File: config.mk
export PLATFORM = ihp-sg13g2
export DESIGN_NAME = icache_sram_1r1w_bypass_flat
export DESIGN_NICKNAME = d
export VERILOG_FILES = /design/src/rtl/icache_sram_pkg.sv /design/src/rtl/icache_sram_1r1w_bypass_if.sv /design/src/rtl/icache_sram_clear_ctrl.sv /design/src/rtl/icache_sram_1r1w_bypass.sv /design/src/flat_wrapper.sv
export SDC_FILE = /design/constraint.sdc
export NUM_CORES = 1
export LEC_CHECK = 0
export ABC_AREA = 1
export BUFFER_PORTS_ARGS = -buffer_cell sg13g2_buf_4
export CORE_ASPECT_RATIO = 1.5
export CORE_UTILIZATION = 61
export DETAILED_ROUTE_END_ITERATION = 10
export PLACE_DENSITY = 0.82
export SLEW_MARGIN = 20
export SYNTH_ARGS = -nofsm -noshare
export SYNTH_HDL_FRONTEND = slang
export SYNTH_SLANG_ARGS = --single-unit
File: constraint.sdc
create_clock -name clk -period 1.45 [get_ports clk]
set_input_delay 0.0725 -clock clk [delete_from_list [all_inputs] [get_ports clk]]
set_output_delay 0.0725 -clock clk [all_outputs]
set_load 0.01 [all_outputs]
File: src/rtl/icache_sram_pkg.sv
// Shared types and the lane-merge helper for the icache 1R1W SRAM.
// lane_merge serves both the array write path and the same-address read bypass.
package icache_sram_pkg;

  typedef enum logic [0:0] {
    S_CLEAR = 1'b0,
    S_READY = 1'b1
  } sram_state_e;

  // Widest word the merge helper handles; callers zero-extend into it and truncate back.
  localparam int unsigned LANE_MERGE_W   = 256;
  localparam int unsigned LANE_MERGE_IDX = 8;

  typedef logic [LANE_MERGE_W-1:0] lane_vec_t;

  function automatic lane_vec_t lane_merge(input lane_vec_t   old_data,
                                           input lane_vec_t   new_data,
                                           input lane_vec_t   mask,
                                           input int unsigned gran);
    lane_vec_t                 res;
    logic [LANE_MERGE_IDX-1:0] bit_idx;
    logic [LANE_MERGE_IDX-1:0] lane_idx;
    res = old_data;
    for (int b = 0; b < LANE_MERGE_W; b++) begin
      bit_idx  = LANE_MERGE_IDX'(b);
      lane_idx = LANE_MERGE_IDX'(b / int'(gran));
      if (mask[lane_idx]) begin
        res[bit_idx] = new_data[bit_idx];
      end
    end
    return res;
  endfunction

endpackage

File: src/rtl/icache_sram_1r1w_bypass_if.sv
// Request/response bundle between the icache controller (master) and the SRAM (slave).
interface icache_sram_1r1w_bypass_if #(
  parameter int unsigned DATA_WIDTH = 8,
  parameter int unsigned ADDR_WIDTH = 4,
  parameter int unsigned WMASK_GRAN = 2
);
  localparam int unsigned NUM_WMASKS = DATA_WIDTH / WMASK_GRAN;

  logic                  csb_w;
  logic [ADDR_WIDTH-1:0] addr_w;
  logic [NUM_WMASKS-1:0] wmask_w;
  logic [DATA_WIDTH-1:0] din_w;
  logic                  csb_r;
  logic [ADDR_WIDTH-1:0] addr_r;
  logic [DATA_WIDTH-1:0] dout_r;
  logic                  rd_valid;
  logic                  busy;

  modport master (
    output csb_w, addr_w, wmask_w, din_w, csb_r, addr_r,
    input  dout_r, rd_valid, busy
  );

  modport slave (
    input  csb_w, addr_w, wmask_w, din_w, csb_r, addr_r,
    output dout_r, rd_valid, busy
  );

endinterface

File: src/rtl/icache_sram_clear_ctrl.sv
// Post-reset clear sequencer: walks every address once writing zero, then parks in READY.
module icache_sram_clear_ctrl
  import icache_sram_pkg::*;
#(
  parameter int unsigned ADDR_WIDTH   = 4,
  parameter bit          CLEAR_ON_RST = 1'b1
) (
  input  logic                  clk,
  input  logic                  rst,
  output logic                  busy,
  output logic                  clr_we,
  output logic [ADDR_WIDTH-1:0] clr_addr
);

  localparam sram_state_e RstState = CLEAR_ON_RST ? S_CLEAR : S_READY;

  sram_state_e           state_q, state_d;
  logic [ADDR_WIDTH-1:0] cnt_q, cnt_d;

  always_ff @(posedge clk or posedge rst) begin
    if (rst) begin
      state_q <= RstState;
      cnt_q   <= '0;
    end else begin
      state_q <= state_d;
      cnt_q   <= cnt_d;
    end
  end

  always_comb begin
    state_d = state_q;
    cnt_d   = cnt_q;
    busy    = 1'b0;
    clr_we  = 1'b0;
    unique case (state_q)
      S_CLEAR: begin
        busy   = 1'b1;
        clr_we = 1'b1;
        cnt_d  = cnt_q + ADDR_WIDTH'(1);
        if (&cnt_q) begin
          state_d = S_READY;
        end
      end
      S_READY: begin
        state_d = S_READY;
      end
      default: state_d = RstState;
    endcase
  end

  assign clr_addr = cnt_q;

endmodule

File: src/rtl/icache_sram_1r1w_bypass.sv
// Parametrised 1R1W icache SRAM with write-first same-address bypass, masked lanes,
// configurable read latency and an optional zero-clear pass after reset.
module icache_sram_1r1w_bypass
  import icache_sram_pkg::*;
#(
  parameter int unsigned DATA_WIDTH   = 8,
  parameter int unsigned ADDR_WIDTH   = 4,
  parameter int unsigned WMASK_GRAN   = 2,
  parameter int unsigned READ_LATENCY = 1,
  parameter bit          CLEAR_ON_RST = 1'b1
) (
  input logic                       clk,
  input logic                       rst,
  icache_sram_1r1w_bypass_if.slave  bus
);

  localparam int unsigned RAM_DEPTH  = 1 << ADDR_WIDTH;
  localparam int unsigned NUM_WMASKS = DATA_WIDTH / WMASK_GRAN;

  typedef logic [DATA_WIDTH-1:0] word_t;

  if (WMASK_GRAN == 0 || (DATA_WIDTH % WMASK_GRAN) != 0) begin : g_bad_gran
    $fatal(1, "DATA_WIDTH must be a multiple of WMASK_GRAN");
  end
  if (READ_LATENCY != 1 && READ_LATENCY != 2) begin : g_bad_lat
    $fatal(1, "READ_LATENCY must be 1 or 2");
  end
  if (ADDR_WIDTH < 1) begin : g_bad_addr
    $fatal(1, "ADDR_WIDTH must be at least 1");
  end
  if (DATA_WIDTH > LANE_MERGE_W) begin : g_bad_width
    $fatal(1, "DATA_WIDTH exceeds lane_merge capacity");
  end

  function automatic word_t merge_word(input word_t old_w, input word_t new_w,
                                       input logic [NUM_WMASKS-1:0] m);
    return word_t'(lane_merge(lane_vec_t'(old_w), lane_vec_t'(new_w), lane_vec_t'(m),
                              WMASK_GRAN));
  endfunction

  logic                  busy;
  logic                  clr_we;
  logic [ADDR_WIDTH-1:0] clr_addr;

  icache_sram_clear_ctrl #(
    .ADDR_WIDTH   (ADDR_WIDTH),
    .CLEAR_ON_RST (CLEAR_ON_RST)
  ) u_clear_ctrl (
    .clk      (clk),
    .rst      (rst),
    .busy     (busy),
    .clr_we   (clr_we),
    .clr_addr (clr_addr)
  );

  word_t mem [RAM_DEPTH];

  // The clear sequencer owns the write port while busy; user requests are dropped.
  logic                  we;
  logic [ADDR_WIDTH-1:0] waddr;
  word_t                 wdata;
  logic [NUM_WMASKS-1:0] wmask;

  always_comb begin
    we    = 1'b0;
    waddr = '0;
    wdata = '0;
    wmask = '0;
    if (busy) begin
      we    = clr_we;
      waddr = clr_addr;
      wmask = '1;
    end else begin
      we    = ~bus.csb_w;
      waddr = bus.addr_w;
      wdata = bus.din_w;
      wmask = bus.wmask_w;
    end
  end

  always_ff @(posedge clk) begin
    if (we) begin
      mem[waddr] <= merge_word(mem[waddr], wdata, wmask);
    end
  end

  logic  rd_req;
  logic  hit;
  word_t rd_word;

  assign rd_req  = ~busy & ~bus.csb_r;
  assign hit     = ~bus.csb_w & (bus.addr_w == bus.addr_r);
  assign rd_word = hit ? merge_word(mem[bus.addr_r], bus.din_w, bus.wmask_w)
                       : mem[bus.addr_r];

  word_t dout_q;
  logic  valid_q;

  // Read data is snapshotted at the request edge, so later writes cannot disturb it.
  if (READ_LATENCY == 2) begin : g_lat2
    logic  s1_valid_q;
    word_t s1_data_q;

    always_ff @(posedge clk or posedge rst) begin
      if (rst) begin
        s1_valid_q <= 1'b0;
        s1_data_q  <= '0;
        valid_q    <= 1'b0;
        dout_q     <= '0;
      end else begin
        s1_valid_q <= rd_req;
        if (rd_req) begin
          s1_data_q <= rd_word;
        end
        valid_q <= s1_valid_q;
        if (s1_valid_q) begin
          dout_q <= s1_data_q;
        end
      end
    end
  end else begin : g_lat1
    always_ff @(posedge clk or posedge rst) begin
      if (rst) begin
        valid_q <= 1'b0;
        dout_q  <= '0;
      end else begin
        valid_q <= rd_req;
        if (rd_req) begin
          dout_q <= rd_word;
        end
      end
    end
  end

  assign bus.dout_r   = dout_q;
  assign bus.rd_valid = valid_q;
  assign bus.busy     = busy;

endmodule

File: src/flat_wrapper.sv
// flat-port wrapper written by rule: the top's interface ports become plain ports
module icache_sram_1r1w_bypass_flat import icache_sram_pkg::*;
#(
  parameter int unsigned DATA_WIDTH   = 8,
  parameter int unsigned ADDR_WIDTH   = 4,
  parameter int unsigned WMASK_GRAN   = 2,
  parameter int unsigned READ_LATENCY = 1,
  parameter bit          CLEAR_ON_RST = 1'b1
)
  (clk, rst, bus_csb_w, bus_addr_w, bus_wmask_w, bus_din_w, bus_csb_r, bus_addr_r, bus_dout_r, bus_rd_valid, bus_busy);
  icache_sram_1r1w_bypass_if #(.DATA_WIDTH(DATA_WIDTH), .ADDR_WIDTH(ADDR_WIDTH), .WMASK_GRAN(WMASK_GRAN)) bus_i ();
  input logic clk;
  input logic rst;
  input wire logic [$bits(bus_i.csb_w)-1:0] bus_csb_w;
  input wire logic [$bits(bus_i.addr_w)-1:0] bus_addr_w;
  input wire logic [$bits(bus_i.wmask_w)-1:0] bus_wmask_w;
  input wire logic [$bits(bus_i.din_w)-1:0] bus_din_w;
  input wire logic [$bits(bus_i.csb_r)-1:0] bus_csb_r;
  input wire logic [$bits(bus_i.addr_r)-1:0] bus_addr_r;
  output wire logic [$bits(bus_i.dout_r)-1:0] bus_dout_r;
  output wire logic [$bits(bus_i.rd_valid)-1:0] bus_rd_valid;
  output wire logic [$bits(bus_i.busy)-1:0] bus_busy;
  assign bus_i.csb_w = bus_csb_w;
  assign bus_i.addr_w = bus_addr_w;
  assign bus_i.wmask_w = bus_wmask_w;
  assign bus_i.din_w = bus_din_w;
  assign bus_i.csb_r = bus_csb_r;
  assign bus_i.addr_r = bus_addr_r;
  assign bus_dout_r = bus_i.dout_r;
  assign bus_rd_valid = bus_i.rd_valid;
  assign bus_busy = bus_i.busy;
  icache_sram_1r1w_bypass #(.DATA_WIDTH(DATA_WIDTH), .ADDR_WIDTH(ADDR_WIDTH), .WMASK_GRAN(WMASK_GRAN), .READ_LATENCY(READ_LATENCY), .CLEAR_ON_RST(CLEAR_ON_RST)) u_core (.clk(clk), .rst(rst), .bus(bus_i));
endmodule
# Word-level counts from Yosys, hierarchy flattened
# Memory sizes are Yosys's and may differ from the RTL's.
# Index checks and enable logic that the tools add are counted.
[totals]
ff_bits = 14
mem_bits_rw = 128
in_bits = 24
out_inout_bits = 10
word_cells = 55
mem_count = 1
[op_classes]
add_sub_neg = 1
eq_ne = 5
mux = 34
bitwise_logic = 5
n_reduce_logical = 5
[memory_table]
columns = ["memory", "words", "word_bits", "rd", "rd_clocked_by_memory_dff", "write_ports", "line_no", "text"]
rows = [
  ["u_core.mem", 16, 8, 1, 0, 1, "icache_sram_1r1w_bypass.sv:56", "word_t mem [RAM_DEPTH];"],
]
[ops]
columns = ["cell", "count"]
rows = [
  ["$mux W1", 29],
  ["$mux W8", 2],
  ["$mux W4", 2],
  ["$ne A2 B2 Y1 const B", 4],
  ["$reduce_and A2 Y1", 4],
  ["$add A4 B1 Y4 const B", 1],
  ["$eq A4 B4 Y1", 1],
  ["$reduce_and A4 Y1", 1],
  ["$not A1 Y1", 3],
  ["$and A1 B1 Y1", 2],
  ["$pmux W1 S2", 1],
]

# Longest topological paths before layout
# Gate-level depths: netlist (run 1).
[logic_depth]
depth_word = 5
depth_mapped = 11
mapped_depth_nobuf = 10

# By module
# Synthesis (run 1) repeated with hierarchy kept, for this count alone.
[hier_totals]
cells_unflattened = 926
area_unflattened_um2 = 13669.7
[modules_own_cells]
columns = ["module", "n_inst", "cells_per_inst", "area_each_um2", "seq_area_each_um2"]
rows = [
  ["icache_sram_1r1w_bypass", 1, 901, 13243.3, 6711.5],
  ["icache_sram_clear_ctrl", 1, 25, 426.4, 244.9],
]

# Worst setup path after synthesis (run 1)
# Ideal clock, no wire load.
[synth_path]
path_type = "register to register"
start = "register u_core.u_clear_ctrl.state_q"
end = "memory u_core.mem[14][1] (netlist bit)"
setup_ps = 130
t_arrival_ps = 953
required_ps = 1320
path_slack_ps = 367
stages_incl_launch_ff = 8
n_path_buf = 1
synth_period_minus_slack_ps = 1083
cell_sequence = "dfrbpq_1 -> buf_16 -> o21ai_1 -> inv_2 -> nor2_2 -> and2_2 -> nand2_2 -> o21ai_1"
[synth_between]
elab_chain_len = 5
word_cells_on_any_way = 11
classes_between = "1 x eq/ne; 9 x mux; 1 x reduce/logical"
[synth_lines]
columns = ["element", "line_no", "text"]
rows = [
  ["start: declaration", "icache_sram_clear_ctrl.sv:17", "sram_state_e state_q, state_d;"],
  ["start signal: assignment", "icache_sram_clear_ctrl.sv:22", "state_q <= RstState;"],
  ["start signal: assignment", "icache_sram_clear_ctrl.sv:25", "state_q <= state_d;"],
  ["$mux W1", "-", ""],
  ["$mux W1", "icache_sram_1r1w_bypass.sv:69", "if (busy) begin"],
  ["$mux W1", "icache_sram_1r1w_bypass.sv:82", "if (we) begin"],
  ["$mux W1 (implied by the code)", "icache_sram_1r1w_bypass.sv:83", "mem[waddr] <= merge_word(mem[waddr], wdata, wmask);"],
  ["$reduce_and A2 Y1 (no source line)", "-", ""],
  ["end: declaration", "icache_sram_1r1w_bypass.sv:56", ""],
]
# Parallel ways exist; a longest one is shown, timed or not. The select of a mux whose other input is x is not followed.

# Worst setup path after layout (run 1)
[layout_path]
start = "register u_core.u_clear_ctrl.state_q"
end = "memory u_core.mem[8][7] (netlist bit)"
# The elaborated chain is that of the path after synthesis.

==> impl_summary.txt, run 1 <==
----------------------------------------------------
[Global routing]
  Total congestion overflow ... 0
  Largest net degree at the start of global routing ... 17
  First-pass GRT wire length ... 44.8 mm
  Number of global-route vias before repair ... between 6000 and 7000
  Global Route Usage Sum ... about 11%
  Number of antenna violations at the first check in global routing ... 0

[Critical path]
  Worst path cell trace ... buf_1 > nand2_1 > o21ai_1 > inv_2 > nor2_2 > and2_2 > nand2_2 > o21ai_1
  Stages on worst setup path ... 8
  Required time at the worst-slack endpoint ... approximately 1.7 ns
  Worst EP arrival ... about 1.5 ns
  Worst reg2reg startpoint ... u_core.u_clear_ctrl.state_q
  Count of buffering cells on the critical path with inverters included ... 2
  Worst-case reg-to-reg path depth ... 8
  Capturing element of the worst setup path ... u_core.mem[8][7]
  Critical path's most frequent cell ... sg13g2_o21ai_1
  Dominant delay contributor by cell family on the critical path ... simple AND/OR/NAND/NOR gates
  Biggest fanout along the worst timing path ... 8
  Cell at the slowest stage of the critical path ... sg13g2_dfrbpq_2
  Startpoint kind of the worst setup timing path ... register
  Critical Path Sink Type ... register
  R2r setup slk ... 0.14 ns
  Critical register-to-register path endpoint ... u_core.mem[8][7]
  Type of the worst setup path ... register to register
  Critical Path Max Stage Delay ... 0.24 ns
  Critical Path Start ... u_core.u_clear_ctrl.state_q

[Clock tree]
  Number of buffers inserted during clock tree synthesis ... a little under 50
  Clock transition time at the flip-flop clock pins of the worst setup and hold paths ... approximately 0.030 ns
  Clock root buffer ... sg13g2_buf_8
  Clock tree from TritonCTS ... done
  CTS HTree Levels ... 5
  Clock sink total ... approximately 140
  Setup Buffers After CTS ... 0
  Insertion delay to the later sink of the worst-skew pair ... approximately 0.37 ns
  Longest Clk Path Bufs ... 3

[Timing]
  Number of max-fanout violations in the final report ... 1
  RSZ-0062 raised after global routing ... false
  Final critical-path required period ... approximately 1.3 ns
  Achievable Freq ... roughly 760 MHz
  Share of the clock period used by the worst path ... between 90% and 100%
  Final hold violation count ... 0
  Final-report setup violation count ... 0
  Worst max-slew margin expressed relative to the limit ... 79.4%
  Number of slew-limit violations in the final report ... 0
  Fin Hold WS ... 0.0987 ns
  Setup skew after layout ... around 0.005 ns
  Slew @ Worst Pin ... about 0.52 ns
  Post-Route Setup TNS ... 0 ns

[Place]
  DPL Wire Length ... around 21 mm
  Number of buffers inserted by port buffering ... 33
  Last weighted congestion value of the routability-driven placer ... roughly 0.5
  Placement-stage cell area ... 0.0153 mm^2

[Route]
  Detailed-routing wirelength on Metal2 ... approximately 15 mm
  Drt first pass iters ... 5
  Remaining number of nets flagged by the antenna check after routing ... 0
  Iteration-0 DRC Markers ... about 400
  Routed wl Metal4 ... 2.41 mm
  Metal3 wire len ... approximately 11 mm
  Number of design rule violations left after detail routing ... 0
  Total detailed-routing wirelength ... 28.7 mm
  Detailed-route wire length per cell ... between 20 and 25 um
  Vias per inst ... between 5 and 6
  Total number of vias ... about 7000

[Logic synthesis]
  Post-synthesis sequential area ratio ... approximately 51%
  Cell type contributing the most total cell area after synthesis ... sg13g2_dfrbpq_1
  Share of the synthesized area in the top cell type ... approximately 51%
  Unique cell type count in the Yosys netlist ... 26
  Post-Synthesis Cell Area ... 0.0138 mm^2
  Top area cells in the synthesized netlist ... sg13g2_dfrbpq_1 51%, sg13g2_nand2_1 14%, sg13g2_o21ai_1 8.9%
  Average size of a mapped cell ... around 14 um^2
  Gate count after technology mapping ... 960
  Count of state elements after synthesis ... between 100 and 150
  Total of warnings raised by yosys ... 1

[Job]
  Count of maximum capacitance violations ... 0

[Layout]
  Layout overhead on the synthesized area ... 24.1%
  Final design instance area without fill ... about 0.017 mm^2
  Fill cells ... around 940
  Total inserted antenna cells ... 0
  Final layout net count ... 1235
  Share of final-layout standard cells stronger than drive strength 1 ... 15.0%

[Pwr]
  Max rail drop VDD ... 17600 uV
  Leakage power figure ... ~440 nW
  Total power per unit cell area ... 697 mW/mm^2
  PnR Total Power ... approximately 0.012 W

[Floorplan]
  Number of placement rows ... 48
  DIE AREA ... ~0.035 mm^2
  Die span in x ... ~160 um
  I/O pin count ... 34
  Effective utilization at floorplan ... about 62%
  Die height ... roughly 220 um
  Well-Tap Cells ... 0
  Total core area ... between 0.02 and 0.025 mm^2

[Worst hold path]
  Worst min-delay path category ... primary input to register

[Outcome]
  Failing checks ... max-fanout violations
  Status ... finished, violations left

----------------------------------------------------
cells by family after synthesis:
group,synth area share [%]
AND/OR/NAND/NOR,31.4
AO/OA/AOI/OAI,10.4
flip-flops,50.6
buffers and inverters,6.94
XOR/XNOR,0.633
other,0.0527
final cells by class:
class | count | area, um^2 | share of cell area, %
clock inverter | 14 | 76.2 | 0.446
sequential | 142 | 6960 | 40.7
tie | 128 | 929 | 5.44
inverter | 94 | 539 | 3.16
multi-input combinational | 679 | 5840 | 34.2
timing repair buffer | 117 | 1230 | 7.19
clock buffer | 49 | 1500 | 8.81
power by group:
| part | switching (W) | internal (W) |
|---|---|---|
| combinational | 0.000587 | 0.000425 |
| sequential | 0.000177 | 0.00599 |
| clock | 0.00143 | 0.00330 |
| total | 0.00219 | 0.00971 |
cell usage in the layout (no fill, tap or decap):
master                netlist  layout
sg13g2_a21oi_1             21      21
sg13g2_a21oi_2              1       1
sg13g2_dfrbpq_2             0       1
sg13g2_nand2b_1            42      42
sg13g2_and2_1               3       3
sg13g2_nand2_2             59      59
sg13g2_xor2_1               2       2
sg13g2_dlygate4sd3_1        0       9
sg13g2_nor2_1              23      23
sg13g2_nand3_1             93      93
sg13g2_nor2b_1              8       8
sg13g2_xnor2_1              4       4
sg13g2_nand2_1            261     261
sg13g2_inv_2                5       5
sg13g2_nor3_1               2       2
sg13g2_nand3b_1             4       4
sg13g2_buf_2               16      10
sg13g2_inv_4                1       1
sg13g2_nor2_2               8       8
sg13g2_buf_1               23      62
sg13g2_inv_1               87     101
sg13g2_inv_8                1       1
sg13g2_o21ai_1            135     135
sg13g2_buf_16               1      16
sg13g2_dfrbpq_1           142     141
sg13g2_and2_2              13      13
sg13g2_buf_8                0      35
sg13g2_tiehi                1     128
sg13g2_buf_4                4      34
registers in the layout, summed over array words and instances, names as in the netlist:
| register | flops |
|---|---|
| u_core.mem | 128 |
| u_core.u_clear_ctrl.clr_addr | 4 |
| u_core.bus.rd_valid | 1 |
| u_core.bus.dout_r | 8 |
| u_core.u_clear_ctrl.state_q | 1 |
metrics by stage:
| step | utilization, % | instances | setup WS, ns |
|---|---|---|---|
| floorplan | - | 1087 | 0.367 |
| global placement | 69.4 | 1151 | 0.185 |
| detailed placement | 69.4 | 1151 | 0.113 |
| CTS | 77.2 | 1223 | 0.103 |
| global route | 77.2 | 1223 | 0.0441 |
| finish | 77.2 | 1223 | 0.136 |
cells in the mapped netlist:
cell and n:
sg13g2_inv_1 87, sg13g2_nand3b_1 4, sg13g2_buf_4 4, sg13g2_nand3_1 93
sg13g2_inv_8 1, sg13g2_inv_4 1, sg13g2_dfrbpq_1 142, sg13g2_and2_2 13
sg13g2_xor2_1 2, sg13g2_buf_2 16, sg13g2_buf_16 1, sg13g2_and2_1 3
sg13g2_nor3_1 2, sg13g2_nand2_2 59, sg13g2_inv_2 5, sg13g2_nand2b_1 42
sg13g2_nor2_2 8, sg13g2_nor2_1 23, sg13g2_xnor2_1 4, sg13g2_buf_1 23
sg13g2_nand2_1 261, sg13g2_a21oi_2 1, sg13g2_tiehi 1, sg13g2_a21oi_1 21
sg13g2_nor2b_1 8, sg13g2_o21ai_1 135
how the worst min path moves through the flow:
stage | slack, ns | cells after the start | to | start
2_1_floorplan | 0.14 | 1 | u_core.bus.rd_valid | bus_csb_r
3_3_place_gp | 0.21 | 2 | u_core.bus.rd_valid | bus_csb_r
3_5_place_dp | 0.22 | 2 | u_core.bus.rd_valid | bus_csb_r
4_1_cts | 0.08 | 5 | u_core.bus.dout_r[2] | bus_addr_r[3]
5_1_grt | 0.09 | 5 | u_core.bus.dout_r[2] | bus_addr_r[3]
6_report | 0.1 | 5 | u_core.bus.dout_r[2] | bus_addr_r[3]
layer usage:
metal	share of wire (%)	track usage (%)
Metal5	0.10	0
Metal4	8.4	0.992
Metal3	40	16.3
Metal2	52	29.5
worst reg2reg max path, stage delays in order (launching register included):
cell,delay [ns]
sg13g2_dfrbpq_2,0.24
sg13g2_buf_1,0.14
sg13g2_nand2_1,0.07
sg13g2_o21ai_1,0.12
sg13g2_inv_2,0.08
sg13g2_nor2_2,0.09
sg13g2_and2_2,0.19
sg13g2_nand2_2,0.11
sg13g2_o21ai_1,0.13
timing repair:
action | in CTS | in global routing
hold buffers | 9 | 0
endpoints found under the setup margin | 0 | 8
hold endpoints to repair | 17 | 0
resized for setup | 0 | 1
No activity file was read; power rests on OpenSTA's default activity.
==> inputs of run 2 (changes only) <==
--- a/config.mk
+++ b/config.mk
@@ -6,10 +6,11 @@
 export NUM_CORES = 1
 export LEC_CHECK = 0
 export ABC_AREA = 1
-export BUFFER_PORTS_ARGS = -buffer_cell sg13g2_buf_4
 export CORE_ASPECT_RATIO = 1.5
-export CORE_UTILIZATION = 61
+export CORE_MARGIN = 20
+export CORE_UTILIZATION = 63
 export DETAILED_ROUTE_END_ITERATION = 10
+export DONT_BUFFER_PORTS = 1
 export PLACE_DENSITY = 0.82
 export SLEW_MARGIN = 20
 export SYNTH_ARGS = -nofsm -noshare
==> run 2 against run 1 <==
Compared with the run above: via count decreased by 4.9%; register-to-register slack got worse by 0.06 ns; the run ends with negative hold slack, max-fanout violations unresolved; highest routed layer unchanged; clock power about the same; setup slack got worse by 0.064 ns; count of clock-buffer cells in the layout unchanged.
==> impl_summary.txt, run 2 (same netlist as run 1, synthesis figures left out) <==
----------------------------------------------------
[Critical path]
  Critical Path Max Stage Delay ... 0.38 ns (+0.14 ns)
  Critical Path Sink Type ... register
  Worst EP arrival ... 1.63 ns (+0.10 ns)
  Biggest fanout along the worst timing path ... 8 (unchanged)
  Startpoint kind of the worst setup timing path ... register
  Critical Path Start ... u_core.u_clear_ctrl.state_q
  Worst path cell trace ... inv_4 > nor2_1 > inv_2 > buf_2 > a21oi_1 > nand2_1 > dlygate4sd3_1 > nand2_1
  Capturing element of the worst setup path ... u_core.bus.dout_r[1]
  Worst reg2reg startpoint ... u_core.u_clear_ctrl.state_q
  Type of the worst setup path ... register to register
  Cell at the slowest stage of the critical path ... sg13g2_dlygate4sd3_1
  R2r setup slk ... 0.07 ns (-0.06 ns)
  Worst-case reg-to-reg path depth ... 8 (unchanged)
  Required time at the worst-slack endpoint ... 1.70 ns (+0.03 ns)
  Critical register-to-register path endpoint ... u_core.bus.dout_r[1]
  Critical path's most frequent cell ... sg13g2_nand2_1

[Route]
  Detailed-routing wirelength on Metal2 ... 14.7 mm (-1.2%)
  Total number of vias ... 6661 (-4.9%)
  Iteration-0 DRC Markers ... 369 (-7.5%)
  Routed wl Metal4 ... 1.69 mm (-30%)
  Detailed-route wire length per cell ... 23.8 um (+1.2%)
  Number of design rule violations left after detail routing ... 0 (unchanged)
  Remaining number of nets flagged by the antenna check after routing ... 0 (unchanged)
  Total detailed-routing wirelength ... 27.8 mm (-3.3%)
  Metal3 wire len ... 11.4 mm (-0.33%)
  Drt first pass iters ... 5 (unchanged)
  Vias per inst ... 5.70 (-0.38%)

[Worst hold path]
  Worst min-delay path startpoint ... bus_addr_r[1]
  Worst min-delay path category ... primary input to register

[Floorplan]
  Die span in x ... 161 um (+1.9%)
  Number of placement rows ... 47 (-2.1%)
  I/O pin count ... 34 (unchanged)
  Effective utilization at floorplan ... 64.3% (+2.1 points)
  Well-Tap Cells ... 0 (unchanged)
  Die height ... 221 um (+0.94%)
  DIE AREA ... 0.0355 mm^2 (+2.9%)
  Total core area ... 0.0214 mm^2 (-3.2%)

[Clock tree]
  Clock sink total ... 142 (unchanged)
  CTS HTree Levels ... 5 (unchanged)
  Longest Clk Path Bufs ... 3 (unchanged)
  Number of buffers inserted during clock tree synthesis ... 49 (unchanged)
  Clock tree from TritonCTS ... done
  Setup Buffers After CTS ... 0 (unchanged)
  Clock transition time at the flip-flop clock pins of the worst setup and hold paths ... 0.02 ns (about the same)
  Clock root buffer ... sg13g2_buf_8
  Insertion delay to the later sink of the worst-skew pair ... 0.37 ns (about the same)

[Layout]
  Post-route core utilization ... 76.9% (-0.35 points)
  Final design instance area without fill ... 0.0164 mm^2 (-3.7%)
  Fill cells ... 942 (unchanged)
  Final layout net count ... 1180 (-4.5%)
  Total inserted antenna cells ... 0 (unchanged)
  Highest-count cells in the layout ignoring fill and taps ... 261 x sg13g2_nand2_1, 141 x sg13g2_dfrbpq_1, 135 x sg13g2_o21ai_1
  Final std cells w/o fill ... 1168 (-4.5%)
  Most frequent standard cell in the layout excluding fill and tap cells ... sg13g2_nand2_1
  Flip-flop count of the largest register after layout ... 128 (unchanged)
  Most flops, register ... u_core.mem
  Layout overhead on the synthesized area ... 19.5%
  Share of final-layout standard cells stronger than drive strength 1 ... 12.7% (-2.4 points)

[Job]
  Count of maximum capacitance violations ... 0 (unchanged)

[Pwr]
  Comb power frac ... 7.4% (-1.1 points)
  Switch Pwr ... 0.00212 W (-3.1%)
  Fraction of power spent switching nets ... 18.0% (-0.38 points)
  Max rail drop VDD ... 19500 uV (+11%)
  Internal power consumption ... 0.00965 W (-0.63%)
  Total power per unit cell area ... 715 mW/mm^2 (+2.7%)
  Clock share of power ... 40.2% (+0.5 points)
  Sequential fraction of design power ... 52.4% (+0.6 points)
  Leakage power figure ... 415 nW (-5.0%)

[Timing]
  Final-report setup violation count ... 0 (unchanged)
  Setup skew after layout ... 0.00797 ns (+0.00290 ns)
  Achievable Freq ... 726 MHz (-4.6%)
  Final critical-path required period ... 1.38 ns (+0.0637 ns)
  Final hold violation count ... 1 (+1)
  Share of the clock period used by the worst path ... 95.0% (+4.4 points)
  Post-Route Setup TNS ... 0 ns (unchanged)
  Fin Hold WS ... -0.00503 ns (-0.104 ns)
  Slew @ Worst Pin ... 0.457 ns (-0.0603 ns)
  Number of slew-limit violations in the final report ... 0 (unchanged)
  Setup slack of the critical path after layout ... 0.0719 ns (-0.0637 ns)
  Worst max-slew margin expressed relative to the limit ... 81.8% (+2.4 points)
  Number of max-fanout violations in the final report ... 1 (unchanged)

[Place]
  DPL Wire Length ... 19.2 mm (-7.4%)
  Number of buffers inserted by port buffering ... 0 (-100%)
  Worst setup timing slack at the placement stage ... 0.125 ns (+0.0125 ns)
  Cells after DPL ... 1092 (-5.1%)
  Last weighted congestion value of the routability-driven placer ... 0.498 (-1.2%)
  Placement-stage cell area ... 0.0147 mm^2 (-4.5%)

[Outcome]
  Failing checks ... negative hold slack, max-fanout violations
  Status ... finished, violations left

[Global routing]
  GRT Metal2 Usage ... 29.1% (-0.43 points)
  Routing layer with the top usage in global route ... Metal2
  Largest net degree at the start of global routing ... 78 (+61)
  Global Route Usage Sum ... 10.8% (-0.58 points)
  Number of global-route vias before repair ... 6380 (-3.8%)
  Total congestion overflow ... 0 (unchanged)
  Metal3 usage in global routing ... 15.6% (-0.70 points)
  Global routing usage on Metal4 ... 0.206% (-0.79 points)
  Number of antenna violations at the first check in global routing ... 0 (unchanged)
  First-pass GRT wire length ... 43.2 mm (-3.5%)

----------------------------------------------------
==> run 2: changes by cell type in the layout (fill, tap and decap cells not counted), sizes merged <==
| cell | previous run | this run |
|---|---|---|
| dlygate4sd3 | 9 | 13 |
| buf | 157 | 98 |
==> run 2: through the flow <==
stage	hold WS, ns	power, W
after floorplan	0.137	0.00683
after global placement	0.138	0.00698
after detailed placement	0.144	0.00702
after CTS	0.0109	0.0118
after global routing	0.0244	0.0121
final	-0.00503	0.0118
==> run 2: repair_timing <==
action | CTS | global route
hold endpoints to repair | 27 | 0
hold buffers | 13 | 0
resized for setup | 0 | 3
setup endpoints to repair | 0 | 10
==> run 2: cell type report <==
| class | count | area (um^2) | share of cell area, % |
|---|---|---|---|
| flip-flops and latches | 142 | 6960 | 42.3 |
| multi-input cells | 679 | 5840 | 35.5 |
| clock buffers | 49 | 1500 | 9.14 |
| tie cells | 128 | 929 | 5.65 |
| repair buffers | 62 | 597 | 3.63 |
| inverters | 94 | 541 | 3.29 |
| clock inverters | 14 | 76.2 | 0.463 |
==> run 2: layer usage <==
layer / share of wire (%) / vias up
Metal5: 0.025 / -
Metal4: 6.1 / 2
Metal3: 41 / 257
Metal2: 53 / 2962
Metal1: - / 3440
==> run 2: worst min path at each step <==
stage,cells after the start,end
after global routing,5,u_core.bus.dout_r[0]
final,4,u_core.bus.dout_r[4]
after CTS,5,u_core.bus.dout_r[0]
after global placement,1,u_core.bus.rd_valid
after detailed placement,1,u_core.bus.rd_valid
after floorplan,1,u_core.bus.rd_valid
==> run 2: power groups by stage <==
stage | Clock (W) | Combinational, W | Sequential (W)
detailed placement | 0 | 0.000819 | 0.00620
finish | 0.00473 | 0.000875 | 0.00616
global route | 0.00493 | 0.000995 | 0.00620
global placement | 0 | 0.000791 | 0.00619
CTS | 0.00474 | 0.000858 | 0.00617
floorplan | 0 | 0.000689 | 0.00614
==> run 2: critical path: cells and delay by family (launching register included) <==
kind	cells	cell delay [ns]
AOI/OAI and AO/OA	1	0.09
buffers and inverters	4	0.71
DFF	1	0.24
and+or+nand+nor	3	0.21
==> inputs of run 3 (changes only) <==
--- a/config.mk
+++ b/config.mk
@@ -11,8 +11,9 @@
 export CORE_UTILIZATION = 63
 export DETAILED_ROUTE_END_ITERATION = 10
 export DONT_BUFFER_PORTS = 1
-export PLACE_DENSITY = 0.82
+export PLACE_DENSITY = 0.83
 export SLEW_MARGIN = 20
 export SYNTH_ARGS = -nofsm -noshare
 export SYNTH_HDL_FRONTEND = slang
+export SYNTH_HIERARCHICAL = 1
 export SYNTH_SLANG_ARGS = --single-unit
==> run 3 against run 2 <==
Compared with the run above: the run ends with max-fanout violations unresolved; area after synthesis decreased by 0.66%; clock power about the same; critical path depth unchanged; final cell count decreased by 2.0%; global-route usage increased by 0.61 points; critical endpoint is now u_core/mem[10][2]; largest power group unchanged.
==> impl_summary.txt, run 3 <==
----------------------------------------------------
[Timing]
  Setup slack of the critical path after layout ... 0.0765 ns (+0.00458 ns)
  Final-report setup violation count ... 0 (unchanged)
  Setup skew after layout ... 0.00501 ns (-0.00296 ns)
  Final critical-path required period ... 1.37 ns (-0.00458 ns)
  Number of max-fanout violations in the final report ... 1 (unchanged)
  Share of the clock period used by the worst path ... 94.7% (-0.32 points)
  Achievable Freq ... 728 MHz (+0.33%)
  Number of slew-limit violations in the final report ... 0 (unchanged)
  Worst max-slew margin expressed relative to the limit ... 87.6% (+5.8 points)
  Final hold violation count ... 0 (-1)
  Slew @ Worst Pin ... 0.310 ns (-0.147 ns)
  Post-Route Setup TNS ... 0 ns (unchanged)
  RSZ-0062 raised after global routing ... true

[Pwr]
  Fraction of power spent switching nets ... 18.0% (about the same)
  Sequential fraction of design power ... 52.3% (about the same)
  Comb power frac ... 7.7% (+0.3 points)
  Leakage power figure ... 414 nW (-0.29%)
  Internal power consumption ... 0.00968 W (+0.33%)
  Clock share of power ... 40.1% (about the same)
  Total power per unit cell area ... 717 mW/mm^2 (+0.25%)
  Switch Pwr ... 0.00213 W (+0.21%)
  Max rail drop VDD ... 28700 uV (+48%)

[Route]
  Number of design rule violations left after detail routing ... 0 (unchanged)
  Detailed-route wire length per cell ... 25.6 um (+7.8%)
  Total number of vias ... 7018 (+5.4%)
  Total detailed-routing wirelength ... 29.3 mm (+5.6%)
  Drt first pass iters ... 5 (unchanged)
  Iteration-0 DRC Markers ... 567 (+54%)
  Remaining number of nets flagged by the antenna check after routing ... 0 (unchanged)
  Vias per inst ... 6.13 (+7.5%)

[Floorplan]
  Effective utilization at floorplan ... 64.1% (-0.17 points)
  I/O pin count ... 34 (unchanged)
  Total core area ... 0.0213 mm^2 (-0.40%)
  Die span in x ... 160 um (-0.25%)
  Die height ... 220 um (-0.27%)
  Number of placement rows ... 47 (unchanged)
  DIE AREA ... 0.0353 mm^2 (-0.52%)
  Well-Tap Cells ... 0 (unchanged)

[Layout]
  Most frequent standard cell in the layout excluding fill and tap cells ... sg13g2_nand2_1
  Share of final-layout standard cells stronger than drive strength 1 ... 12.8% (+0.17 points)
  Highest-count cells in the layout ignoring fill and taps ... 230 x sg13g2_nand2_1, 141 x sg13g2_dfrbpq_1, 135 x sg13g2_o21ai_1
  Most flops, register ... u_core/mem
  Layout overhead on the synthesized area ... 20.4%
  Total inserted antenna cells ... 0 (unchanged)
  Final design instance area without fill ... 0.0165 mm^2 (about the same)
  Fill cells ... 916 (-2.8%)
  Flip-flop count of the largest register after layout ... 128 (unchanged)
  Final layout net count ... 1157 (-1.9%)

[Clock tree]
  Clock sink total ... 142 (unchanged)
  Number of buffers inserted during clock tree synthesis ... 49 (unchanged)
  CTS HTree Levels ... 5 (unchanged)
  Clock root buffer ... sg13g2_buf_8
  Clock tree from TritonCTS ... done
  Longest Clk Path Bufs ... 3 (unchanged)
  Insertion delay to the later sink of the worst-skew pair ... 0.37 ns (about the same)
  Clock transition time at the flip-flop clock pins of the worst setup and hold paths ... 0.03 ns (about the same)

[Logic synthesis]
  Post-synthesis sequential area ratio ... 50.9% (+0.34 points)
  Count of state elements after synthesis ... 142 (unchanged)
  Share of the synthesized area in the top cell type ... 50.9% (+0.34 points)
  Post-Synthesis Cell Area ... 0.0137 mm^2 (-0.66%)
  Most common flop cell mapped by yosys ... sg13g2_dfrbpq_1
  Cell with the most instances after synthesis ... sg13g2_nand2_1
  Average size of a mapped cell ... 14.8 um^2 (+3.0%)
  Cell type contributing the most total cell area after synthesis ... sg13g2_dfrbpq_1
  Top area cells in the synthesized netlist ... sg13g2_dfrbpq_1 51%, sg13g2_nand2_1 12%, sg13g2_o21ai_1 9.0%
  Top cells by instance count after synthesis ... 233 x sg13g2_nand2_1, 142 x sg13g2_dfrbpq_1, 135 x sg13g2_o21ai_1
  Total of warnings raised by yosys ... 5 (+4)
  Unique cell type count in the Yosys netlist ... 24 (-7.7%)
  Gate count after technology mapping ... 926 (-3.5%)

[Place]
  Last weighted congestion value of the routability-driven placer ... 0.504 (+1.3%)
  Worst setup timing slack at the placement stage ... 0.0168 ns (-0.108 ns)
  Placement-stage cell area ... 0.0146 mm^2 (-0.62%)
  Number of buffers inserted by port buffering ... 0 (unchanged)
  DPL Wire Length ... 20.2 mm (+5.1%)

[Outcome]
  Failing checks ... max-fanout violations
  Status ... finished, violations left

[Critical path]
  Type of the worst setup path ... register to register
  Biggest fanout along the worst timing path ... 8 (unchanged)
  Startpoint kind of the worst setup timing path ... register
  Required time at the worst-slack endpoint ... 1.68 ns (-0.02 ns)
  R2r setup slk ... 0.08 ns (about the same)
  Worst EP arrival ... 1.60 ns (-0.03 ns)
  Critical Path Sink Type ... register

[Job]
  Count of maximum capacitance violations ... 0 (unchanged)

[Global routing]
  First-pass GRT wire length ... 45.0 mm (+4.0%)
  Largest net degree at the start of global routing ... 75 (-3.8%)
  Total congestion overflow ... 0 (unchanged)
  Number of global-route vias before repair ... 6431 (+0.80%)
  Number of antenna violations at the first check in global routing ... 0 (unchanged)
  Global Route Usage Sum ... 11.4% (+0.61 points)

[Worst hold path]
  Worst min-delay path category ... primary input to register

----------------------------------------------------
## run 3: cell types whose count changed in the layout (fill, tap and decap cells not counted), moves of 3 or more
| cell | previous run | this run |
|---|---|---|
| sg13g2_buf_1 | 41 | 44 |
| sg13g2_buf_2 | 7 | 10 |
| sg13g2_buf_4 | 0 | 4 |
| sg13g2_inv_1 | 100 | 60 |
| sg13g2_nand2_1 | 261 | 230 |
| sg13g2_nand2_2 | 59 | 49 |
| sg13g2_nand2b_1 | 42 | 75 |
| sg13g2_nand2b_2 | 0 | 3 |
| sg13g2_nand3b_1 | 4 | 12 |
| sg13g2_nor2_1 | 23 | 39 |
| sg13g2_nor2b_1 | 8 | 0 |
## run 3: metal layers
layer	vias to the layer above	routed length [um]	global-route usage, %
Metal2	3172	15100	31.4
Metal3	411	11300	15.6
Metal5	-	223	0.119
Metal1	3414	-	-
Metal4	21	2730	0.544
## run 3: power by group through the flow
stage / registers (W) / clock network [W] / logic [W]
2_1_floorplan: 0.00614 / 0 / 0.000698
3_3_place_gp: 0.00619 / 0 / 0.000802
3_5_place_dp: 0.00620 / 0 / 0.000833
4_1_cts: 0.00617 / 0.00475 / 0.000875
5_1_grt: 0.00620 / 0.00496 / 0.00101
6_report: 0.00617 / 0.00473 / 0.000906
## run 3: final timing paths
| kind | startpoint | end | cells past startpoint |
|---|---|---|---|
| setup / recovery | u_core/u_clear_ctrl/state_q | u_core/mem[10][2] | 8 |
| max in group asynchronous | rst | u_core/bus.dout_r[7] | 3 |
| hold reg to reg | u_core/mem[0][0] | u_core/mem[0][0] | 2 |
| hold / removal | bus_addr_r[1] | u_core/bus.dout_r[4] | 5 |
| min in group asynchronous | rst | u_core/bus.dout_r[1] | 2 |
| setup reg to reg | u_core/u_clear_ctrl/state_q | u_core/mem[10][2] | 8 |
## run 3: final cells by class
type,count,area (um^2),area share [%]
clock buffers,49,1500,9.14
tie cells,128,929,5.64
multi-input cells,684,5930,36.0
clock inverters,14,76.2,0.463
inverters,54,316,1.92
flip-flops and latches,142,6960,42.3
repair buffers,74,744,4.52
## run 3: per-stage QoR
stage                     hold slack, ns  std cells  total power, W  utilization [%]
after global placement             0.145       1061         0.00699             68.3
after CTS                        0.00346       1138          0.0118             76.8
final                             0.0235       1145          0.0118             77.2
after floorplan                    0.142       1053         0.00684                -
after detailed placement           0.147       1061         0.00704             68.3
after global routing              0.0217       1145          0.0122             77.2
## run 3: worst max-delay path, stage by stage, from the launching register on
cell	delay (ns)
sg13g2_dfrbpq_2	0.20
sg13g2_inv_4	0.06
sg13g2_buf_1	0.10
sg13g2_nor2_1	0.05
sg13g2_nand2b_2	0.13
sg13g2_nor2_2	0.10
sg13g2_and2_1	0.24
sg13g2_nand2_1	0.21
sg13g2_o21ai_1	0.14
## run 3: kinds of logic after synthesis
| logic type | count (synthesis) | share of synthesized area (%) |
|---|---|---|
| compound gates | 155 | 10.3 |
| xor+xnor | 5 | 0.531 |
| buf+inv | 99 | 5.79 |
| flops | 142 | 50.9 |
| other cells | 1 | 0.0531 |
| simple gates | 524 | 32.5 |
## run 3: repair_timing
action                                  4_1_cts  5_1_grt
setup buffers                                 0        7
endpoints found under the setup margin        0       69
hold buffers                                 14        0
hold endpoints to repair                     27        0
resized for setup                             0        7
